File: config.mk
export PLATFORM = ihp-sg13g2
export DESIGN_NAME = seq_divider
export DESIGN_NICKNAME = d
export VERILOG_FILES = /design/src/rtl/seq_divider.sv
export SDC_FILE = /design/constraint.sdc
export NUM_CORES = 1
export LEC_CHECK = 0
export BUFFER_PORTS_ARGS = -buffer_cell sg13g2_buf_2
export CAP_MARGIN = 0
export CELL_PAD_IN_SITES_DETAIL_PLACEMENT = 0
export CELL_PAD_IN_SITES_GLOBAL_PLACEMENT = 2
export CORE_MARGIN = 22
export CORE_UTILIZATION = 42
export CTS_BUF_LIST = sg13g2_buf_4 sg13g2_buf_8
export DETAILED_ROUTE_END_ITERATION = 12
export PLACE_DENSITY_LB_ADDON = 0.1
export SLEW_MARGIN = 30
export SYNTH_ARGS = -nofsm -noshare
export SYNTH_HDL_FRONTEND = slang
export SYNTH_SLANG_ARGS = --single-unit
File: constraint.sdc
create_clock -name clk -period 4.34 [get_ports clk]
set_clock_uncertainty 0.2 [all_clocks]
set_input_delay 0.868 -clock clk [delete_from_list [all_inputs] [get_ports clk]]
set_output_delay 0.868 -clock clk [all_outputs]
set_load 0.05 [all_outputs]
File: src/rtl/seq_divider.sv
// Sequential unsigned restoring divider: 2W-bit dividend / W-bit divisor, one quotient bit per
// clock, with zero-divisor and quotient-overflow short-cuts that finish in a single cycle.
module seq_divider #(
   parameter int unsigned WIDTH = 16
) (
   input  logic               clk,
   input  logic               rst,
   input  logic               start,
   input  logic [2*WIDTH-1:0] Dividend,
   input  logic [WIDTH-1:0]   Divisor,
   output logic               busy,
   output logic               done,
   output logic [WIDTH-1:0]   Quotient,
   output logic [WIDTH-1:0]   Remainder,
   output logic               div_by_zero,
   output logic               overflow
);

   localparam int unsigned CW = (WIDTH > 1) ? $clog2(WIDTH) : 1;

   typedef enum logic [1:0] {StIdle, StRun, StDone} state_e;

   state_e           state;
   logic [WIDTH-1:0] rem;
   logic [WIDTH-1:0] low;
   logic [WIDTH-1:0] dvsr;
   logic [CW-1:0]    cnt;

   logic [WIDTH:0]   trial;
   logic             ge;
   logic [WIDTH-1:0] diff;
   logic [WIDTH-1:0] rem_nxt;
   logic [WIDTH-1:0] quo_nxt;

   // rem < dvsr always holds, so the top bit of the partial remainder is implicitly 0 and the
   // W-bit modular difference is exact whenever trial >= dvsr.
   always_comb begin
      trial   = {rem, low[WIDTH-1]};
      ge      = (trial >= {1'b0, dvsr});
      diff    = trial[WIDTH-1:0] - dvsr;
      rem_nxt = ge ? diff : trial[WIDTH-1:0];
      quo_nxt = {low[WIDTH-2:0], ge};
   end

   always_ff @(posedge clk or posedge rst) begin
      if (rst) begin
         state       <= StIdle;
         busy        <= 1'b0;
         done        <= 1'b0;
         Quotient    <= '0;
         Remainder   <= '0;
         div_by_zero <= 1'b0;
         overflow    <= 1'b0;
         rem         <= '0;
         low         <= '0;
         dvsr        <= '0;
         cnt         <= '0;
      end else begin
         unique case (state)
            StIdle: begin
               done <= 1'b0;
               if (start) begin
                  busy <= 1'b1;
                  if (Divisor == '0) begin
                     Quotient    <= '1;
                     Remainder   <= Dividend[WIDTH-1:0];
                     div_by_zero <= 1'b1;
                     overflow    <= 1'b0;
                     done        <= 1'b1;
                     state       <= StDone;
                  end else if (Dividend[2*WIDTH-1:WIDTH] >= Divisor) begin
                     Quotient    <= '1;
                     Remainder   <= '0;
                     div_by_zero <= 1'b0;
                     overflow    <= 1'b1;
                     done        <= 1'b1;
                     state       <= StDone;
                  end else begin
                     rem   <= Dividend[2*WIDTH-1:WIDTH];
                     low   <= Dividend[WIDTH-1:0];
                     dvsr  <= Divisor;
                     cnt   <= CW'(WIDTH - 1);
                     state <= StRun;
                  end
               end
            end
            StRun: begin
               // The low-half shift register fills with quotient bits as dividend bits leave it.
               rem <= rem_nxt;
               low <= quo_nxt;
               cnt <= cnt - 1'b1;
               if (cnt == '0) begin
                  Quotient    <= quo_nxt;
                  Remainder   <= rem_nxt;
                  div_by_zero <= 1'b0;
                  overflow    <= 1'b0;
                  done        <= 1'b1;
                  state       <= StDone;
               end
            end
            StDone: begin
               done  <= 1'b0;
               busy  <= 1'b0;
               state <= StIdle;
            end
            default: begin
               done  <= 1'b0;
               busy  <= 1'b0;
               state <= StIdle;
            end
         endcase
      end
   end

endmodule

==> impl_metrics.env, run 1 <==
export IMPL_cp_common_cell="buf_1"
export IMPL_h_tree_depth=4
export IMPL_synth_area_per_cell_um2=15.6
export IMPL_drv_fanout=1
export IMPL_row_count=40
export IMPL_power_total_w=0.00450
export IMPL_layout_common_cells="90 x dfrbpq_1, 86 x buf_2, 66 x inv_1, 55 x mux2_1, 54 x nand2_1"
export IMPL_crit_path_end_kind="register"
export IMPL_power_internal_w=0.00282
export IMPL_drive_gt1_frac=0.148
export IMPL_grt_pass1_wl_um=36400
export IMPL_ios=87
export IMPL_cts_hold_buf=0
export IMPL_hold_class="register to register"
export IMPL_maxCapViolations=0
export IMPL_maxSlewViolCount=0
export IMPL_place_congestion=0.521
export IMPL_antenna_found_initial=0
export IMPL_wire_per_inst_um=31.5
export IMPL_fillerInstances=1428
export IMPL_worstSkewPairLatency_ns=0.23
export IMPL_p_leak_nw=808
export IMPL_grt_use_total=0.0825
export IMPL_drtIter0Drc=316
export IMPL_post_route_period_util=0.750
export IMPL_reg2reg_from="rem[4]"
export IMPL_start_util=0.434
export IMPL_io_buffers=86
export IMPL_vias_per_cell=6.51
export IMPL_p_per_area_nw_per_um2=398
export IMPL_cts_tree="built"
export IMPL_cts_buffer_depth=2
export IMPL_ys_top_cells_by_area="dfrbpq_1 43%, mux2_1 9.8%, nand2_1 3.9%"
export IMPL_startpoint_type="input port"
export IMPL_peakVddDrop_v=0.00257
export IMPL_finalSetupViolCount=0
export IMPL_die_w_um=200
export IMPL_final_nets=817
export IMPL_tns_ns=0
export IMPL_crit_path_cell_trace="buf_2 -> nor2b_1 -> a221oi_1 -> and4_1 -> a221oi_1 -> nor4_2 -> o21ai_1 -> nor4_1 -> buf_1 -> buf_1 -> buf_1 -> buf_1 -> mux2_1 -> mux2_1"
export IMPL_ys_seq_area_frac=0.434
export IMPL_die_h_um=200
export IMPL_grt_max_degree=17
export IMPL_area_delta_synth_final_pct=11.3
export IMPL_syn_area_um2=10200
export IMPL_drc=0
export IMPL_synth_warnings=1
export IMPL_root_buffer="buf_8"
export IMPL_pwr_share_seq=0.427
export IMPL_tightest_slew_ns=0.524
export IMPL_synth_top_area_cell="dfrbpq_1"
export IMPL_ys_types=35
export IMPL_power_switching_w=0.00167
export IMPL_min_to="Remainder[14]"
export IMPL_core_area_um2=23400
export IMPL_cp_required_ns=4.25
export IMPL_r2r_setup_slack_ns=1.50
export IMPL_hp_start="Remainder[14]"
export IMPL_cp_arrival_ns=3.17
export IMPL_hold_violations=0
export IMPL_critPathKind="input port to register"
export IMPL_pwr_share_clk=0.113
export IMPL_num_vias=5012
export IMPL_rsz0062_at_grt="false"
export IMPL_synth_top_cell_area_share=0.434
export IMPL_slowest_stage="buf_1"
export IMPL_cp_max_fo=8
export IMPL_clkTransAtPathRegs_ns=0.03
export IMPL_slew_headroom=0.791
export IMPL_dp_hpwl_um=19900
export IMPL_ant_nets=0
export IMPL_first_global_vias=5201
export IMPL_cts_resized=0
export IMPL_post_cts_setup_buffers=0
export IMPL_final_common_cell="dfrbpq_1"
export IMPL_grt_overflow=0
export IMPL_synth_seq_cells=90
export IMPL_whs_path_depth=2
export IMPL_pwr_share_comb=0.460
export IMPL_wirelength_um=24300
export IMPL_syn_inst=652
export IMPL_numCtsBuffers=17
export IMPL_outcome="finished with violations"
export IMPL_r2r_end="Remainder[5]"
export IMPL_drt_first_pass_iters=4
export IMPL_n_tap_cell=0
export IMPL_r2r_cells=13
export IMPL_fmax_ghz=0.307
export IMPL_synth_net_count=703
export IMPL_dieArea_um2=39800
export IMPL_period_needed_ns=3.26
export IMPL_p_sw_frac=0.372
export IMPL_cts_sinks=90
export IMPL_violations="fanout limit"
export IMPL_diodes=0
export IMPL_slowest_delay_ns=0.25
==> critical path: cells and delay by family <==
kind            cells  cell delay, ns
compound gates      3            0.38
buf+inv             5            0.91
mux                 2            0.34
simple gates        4            0.67
==> kinds of logic (layout without fill, tap and decap cells) <==
logic type                count (synthesis)  after routing  share of synthesized area
buffers and inverters                   103            221                     0.0761
muxes                                    57             57                      0.102
DFF                                      90             90                      0.434
xor gates and xnor gates                 17             17                     0.0243
AOI/OAI and AO/OA                       141            141                      0.145
and+or+nand+nor                         244            244                      0.218
==> power by group through the flow <==
| stage | sequential [W] | combinational, W | clock (W) |
|---|---|---|---|
| 2_1_floorplan | 0.00203 | 0.00146 | 0 |
| 6_report | 0.00192 | 0.00207 | 0.000508 |
| 5_1_grt | 0.00196 | 0.00228 | 0.000552 |
| 4_1_cts | 0.00192 | 0.00209 | 0.000519 |
| 3_3_place_gp | 0.00193 | 0.00205 | 0 |
| 3_5_place_dp | 0.00193 | 0.00208 | 0 |
==> registers in the layout (all words and copies together) (netlist names), 2 cells and up <==
signal,count
dvsr,16
low,16
state,2
rem,16
Quotient,16
cnt,4
Remainder,16
==> area by class of cell <==
cell class                 count  area [um^2]  share of cell area
clock buffer                  17          401              0.0355
clock inverter                 6         32.7             0.00289
inverter                      60          327              0.0289
multi-input combinational    459         4980               0.441
sequential                    90         4410               0.390
timing repair buffer         138         1160               0.102
==> stage by stage <==
stage / utilization / setup slack, ns / instances / instance area, um^2 / hold WS [ns]
after floorplan: - / 1.51 / 652 / 10200 / 0.0638
after global placement: 0.464 / 0.978 / 747 / 10900 / 0.0779
after detailed placement: 0.464 / 0.874 / 747 / 10900 / 0.0798
after CTS: 0.482 / 1.11 / 770 / 11300 / 0.0896
after global routing: 0.482 / 0.914 / 770 / 11300 / 0.109
final: 0.482 / 1.08 / 770 / 11300 / 0.0876
==> cell usage after synthesis (all sizes together) <==
master / number
nor3: 42
and2: 6
dfrbpq: 90
nand3: 8
nand2b: 20
nor4: 12
xnor2: 13
and3: 2
nand3b: 4
a21o: 7
nand2: 54
a22oi: 30
nor2: 33
nand4: 4
inv: 60
and4: 5
xor2: 4
a221oi: 21
mux2: 57
or4: 3
o21ai: 41
buf: 43
or2: 10
nor2b: 38
a21oi: 42
or3: 3
==> how the worst max path moves through the flow <==
stage	startpoint	endpoint	slack, ns	cells after the start
floorplan	rst	Quotient[0]	1.51	1
global route	Dividend[19]	low[12]	0.91	14
CTS	Dividend[19]	low[12]	1.11	14
finish	Dividend[19]	low[12]	1.08	14
detailed placement	Dividend[19]	low[12]	0.87	14
global placement	Dividend[19]	low[12]	0.98	14
==> layer usage <==
| metal | wire [um] | global-route usage | vias up |
|---|---|---|---|
| Metal1 | - | - | 2579 |
| Metal2 | 12200 | 0.197 | 2364 |
| Metal3 | 11500 | 0.138 | 69 |
| Metal4 | 580 | 0.00101 | 0 |
| Metal5 | 0 | 0 | - |
Note: power is estimated with default switching activity, not from simulation.
==> run 2, diff against run 1 <==
- ABC_AREA: default -> 1
- CORE_UTILIZATION: 42 -> 37
- clock period: 4.34 -> 3.1 ns (I/O delays scaled with it)
==> run 2 against run 1 <==
  * Sequential power is 30% higher
  * Sequential share of layout area is 3.7 points higher
  * Cell area is 8.7% lower
  * Die area hardly changed
  * Critical endpoint is now Remainder[7]
  * The run still ends with fanout limit unresolved
  * Power is 20% higher
  * Via count is 13% lower
==> impl_metrics.env, run 2 <==
export IMPL_layout_common_cells="124 x nand2_1, 90 x dfrbpq_1, 90 x o21ai_1, 89 x buf_2, 63 x nor2_1"
export IMPL_area_delta_synth_final_pct=15.4
export IMPL_grt_pass1_wl_um=30600
export IMPL_period_needed_ns=2.72
export IMPL_root_buffer="buf_8"
export IMPL_hold_violations=0
export IMPL_antenna_found_initial=0
export IMPL_fin_area_um2=10300
export IMPL_wire_per_inst_um=27.2
export IMPL_drive_gt1_frac=0.163
export IMPL_tightest_slew_ns=0.406
export IMPL_synth_area_per_cell_um2=14.4
export IMPL_clkTransAtPathRegs_ns=0.03
export IMPL_dr_wl_metal4_um=305
export IMPL_cts_resized=0
export IMPL_synth_top_area_cell="dfrbpq_1"
export IMPL_first_global_vias=4670
export IMPL_ys_top_cells_by_area="dfrbpq_1 49%, nand2_1 10%, o21ai_1 9.1%"
export IMPL_grt_overflow=0
export IMPL_cp_max_fo=7
export IMPL_synth_flop_cell="dfrbpq_1"
export IMPL_crit_path_end_kind="register"
export IMPL_violations="fanout limit"
export IMPL_peakVddDrop_v=0.00449
export IMPL_die_w_um=200
export IMPL_ys_types=26
export IMPL_drtIter0Drc=186
export IMPL_die_h_um=200
export IMPL_slowest_stage="dfrbpq_1"
export IMPL_place_area_um2=9890
export IMPL_rsz0062_at_grt="false"
export IMPL_syn_inst=620
export IMPL_crit_path_cell_trace="inv_4 -> nor2_2 -> o21ai_1 -> nand2_2 -> nand2_2 -> nand2_2 -> nand3_1 -> nand3_1 -> nand2_2 -> nand3_1 -> nand2_2 -> nand3_1 -> nand2_2 -> nand3_1 -> nand2_2 -> nand3_1 -> nand2_2 -> nand3_1 -> nand2_2 -> nand2_2 -> buf_1 -> o21ai_1 -> nand2_1 -> nand2_1"
export IMPL_grt_use_total=0.0696
export IMPL_h_tree_depth=4
export IMPL_drt_first_pass_iters=4
export IMPL_num_vias=4341
export IMPL_synth_top_cell_area_share=0.493
export IMPL_fmax_ghz=0.368
export IMPL_finalSetupViolCount=0
export IMPL_cts_buffer_depth=2
export IMPL_reg2reg_from="dvsr[0]"
export IMPL_final_nets=800
export IMPL_synth_warnings=1
export IMPL_maxCapViolations=0
export IMPL_cts_sinks=90
export IMPL_row_count=40
export IMPL_whs_path_depth=2
export IMPL_post_cts_setup_buffers=0
export IMPL_slew_headroom=0.838
export IMPL_dieArea_um2=39800
export IMPL_post_route_period_util=0.878
export IMPL_critPathKind="register to register"
export IMPL_worstSkewPairLatency_ns=0.24
export IMPL_dp_hpwl_um=16600
export IMPL_p_leak_nw=863
export IMPL_cp_common_cell="nand2_2"
export IMPL_maxSlewViolCount=0
export IMPL_drc=0
export IMPL_wl_metal2_um=10200
export IMPL_place_congestion=0.509
export IMPL_drv_fanout=1
export IMPL_ys_seq_area_frac=0.493
export IMPL_core_area_um2=23400
export IMPL_ios=87
export IMPL_synth_net_count=671
export IMPL_slowest_delay_ns=0.21
export IMPL_yosysMostFrequentCell="nand2_1"
export IMPL_tns_ns=0
export IMPL_fillerInstances=1485
export IMPL_min_to="Quotient[3]"
export IMPL_final_common_cell="nand2_1"
export IMPL_n_tap_cell=0
export IMPL_io_buffers=86
export IMPL_syn_area_um2=8950
export IMPL_r2r_end="Remainder[7]"
export IMPL_cts_hold_buf=0
export IMPL_grt_max_degree=17
export IMPL_cts_tree="built"
export IMPL_wirelength_um=20500
export IMPL_synth_seq_cells=90
export IMPL_start_util=0.382
export IMPL_outcome="finished with violations"
export IMPL_cp_required_ns=3.02
export IMPL_p_per_area_nw_per_um2=523
export IMPL_hold_class="register to register"
export IMPL_highest_layer="Metal4"
export IMPL_startpoint_type="register"
export IMPL_r2r_cells=24
export IMPL_synthTopCellsByCount="124 x nand2_1, 90 x dfrbpq_1, 90 x o21ai_1"
export IMPL_cp_arrival_ns=2.64
export IMPL_r2r_setup_slack_ns=0.38
export IMPL_vias_per_cell=5.76
export IMPL_numCtsBuffers=17
export IMPL_route_metal3_wl_um=9940
export IMPL_ant_nets=0
export IMPL_diodes=0
export IMPL_hp_start="Quotient[3]"
[run 2: changes by cell type after synthesis, moves of 11 or more]
| cell | before | now |
|---|---|---|
| a21oi_1 | 41 | 23 |
| a221oi_1 | 21 | 0 |
| buf_1 | 17 | 28 |
| buf_2 | 19 | 1 |
| mux2_1 | 55 | 8 |
| nand2_1 | 54 | 124 |
| nor2_1 | 32 | 63 |
| nor2b_1 | 35 | 17 |
| nor3_1 | 42 | 2 |
| o21ai_1 | 41 | 90 |
[run 2: worst max path at each step]
stage                        from            to  slack [ns]  cells after the start
after CTS                 low[15]  Remainder[7]        0.31                     23
after detailed placement  dvsr[0]        rem[7]        0.34                     24
after global routing      low[15]        rem[4]        0.06                     23
final                     dvsr[0]  Remainder[7]        0.38                     24
after global placement    dvsr[0]        rem[4]        0.30                     24
after floorplan               rst   Quotient[0]        0.52                      1
[run 2: critical path: cells and delay by family, from the launching register on]
kind            cells  cell delay, ns
buf+inv             2            0.25
compound gates      2            0.36
simple gates       20            1.60
flops               1            0.21
[run 2: final cells by class]
type                       count  area (um^2)  share of cell area
sequential                    90         4410               0.427
timing repair buffer         140         1180               0.114
inverter                      56          312              0.0302
clock buffer                  17          401              0.0388
clock inverter                 6         32.7             0.00316
multi-input combinational    444         3990               0.387
[run 2: kinds of logic (layout without fill, tap and decap cells)]
group / after synthesis / in the layout / share of synthesized area
AND/OR/NAND/NOR: 267 / 267 / 0.237
flip-flops: 90 / 90 / 0.493
AO/OA/AOI/OAI: 147 / 147 / 0.157
multiplexers: 8 / 8 / 0.0162
XOR/XNOR: 22 / 22 / 0.0357
buffers and inverters: 86 / 219 / 0.0612
[run 2: stage by stage]
step | total power, W | util | std cells | worst slack [ns] | hold WS [ns]
final | 0.00540 | 0.440 | 753 | 0.379 | 0.0870
after global placement | 0.00470 | 0.422 | 730 | 0.303 | 0.0761
after global routing | 0.00577 | 0.440 | 753 | 0.0567 | 0.108
after CTS | 0.00545 | 0.440 | 753 | 0.311 | 0.0886
after detailed placement | 0.00472 | 0.422 | 730 | 0.335 | 0.0790
after floorplan | 0.00411 | - | 620 | 0.517 | 0.0654
[run 2: routing by layer]
| metal | vias up | global-route usage |
|---|---|---|
| Metal5 | - | 0 |
| Metal4 | 0 | 0 |
| Metal3 | 46 | 0.122 |
| Metal2 | 1946 | 0.160 |
| Metal1 | 2349 | - |
[run 2: power breakdown]
group          switching, W  internal [W]
Combinational       0.00137      0.000827
Clock              0.000307      0.000405
Sequential         0.000222       0.00226
Total               0.00190       0.00350
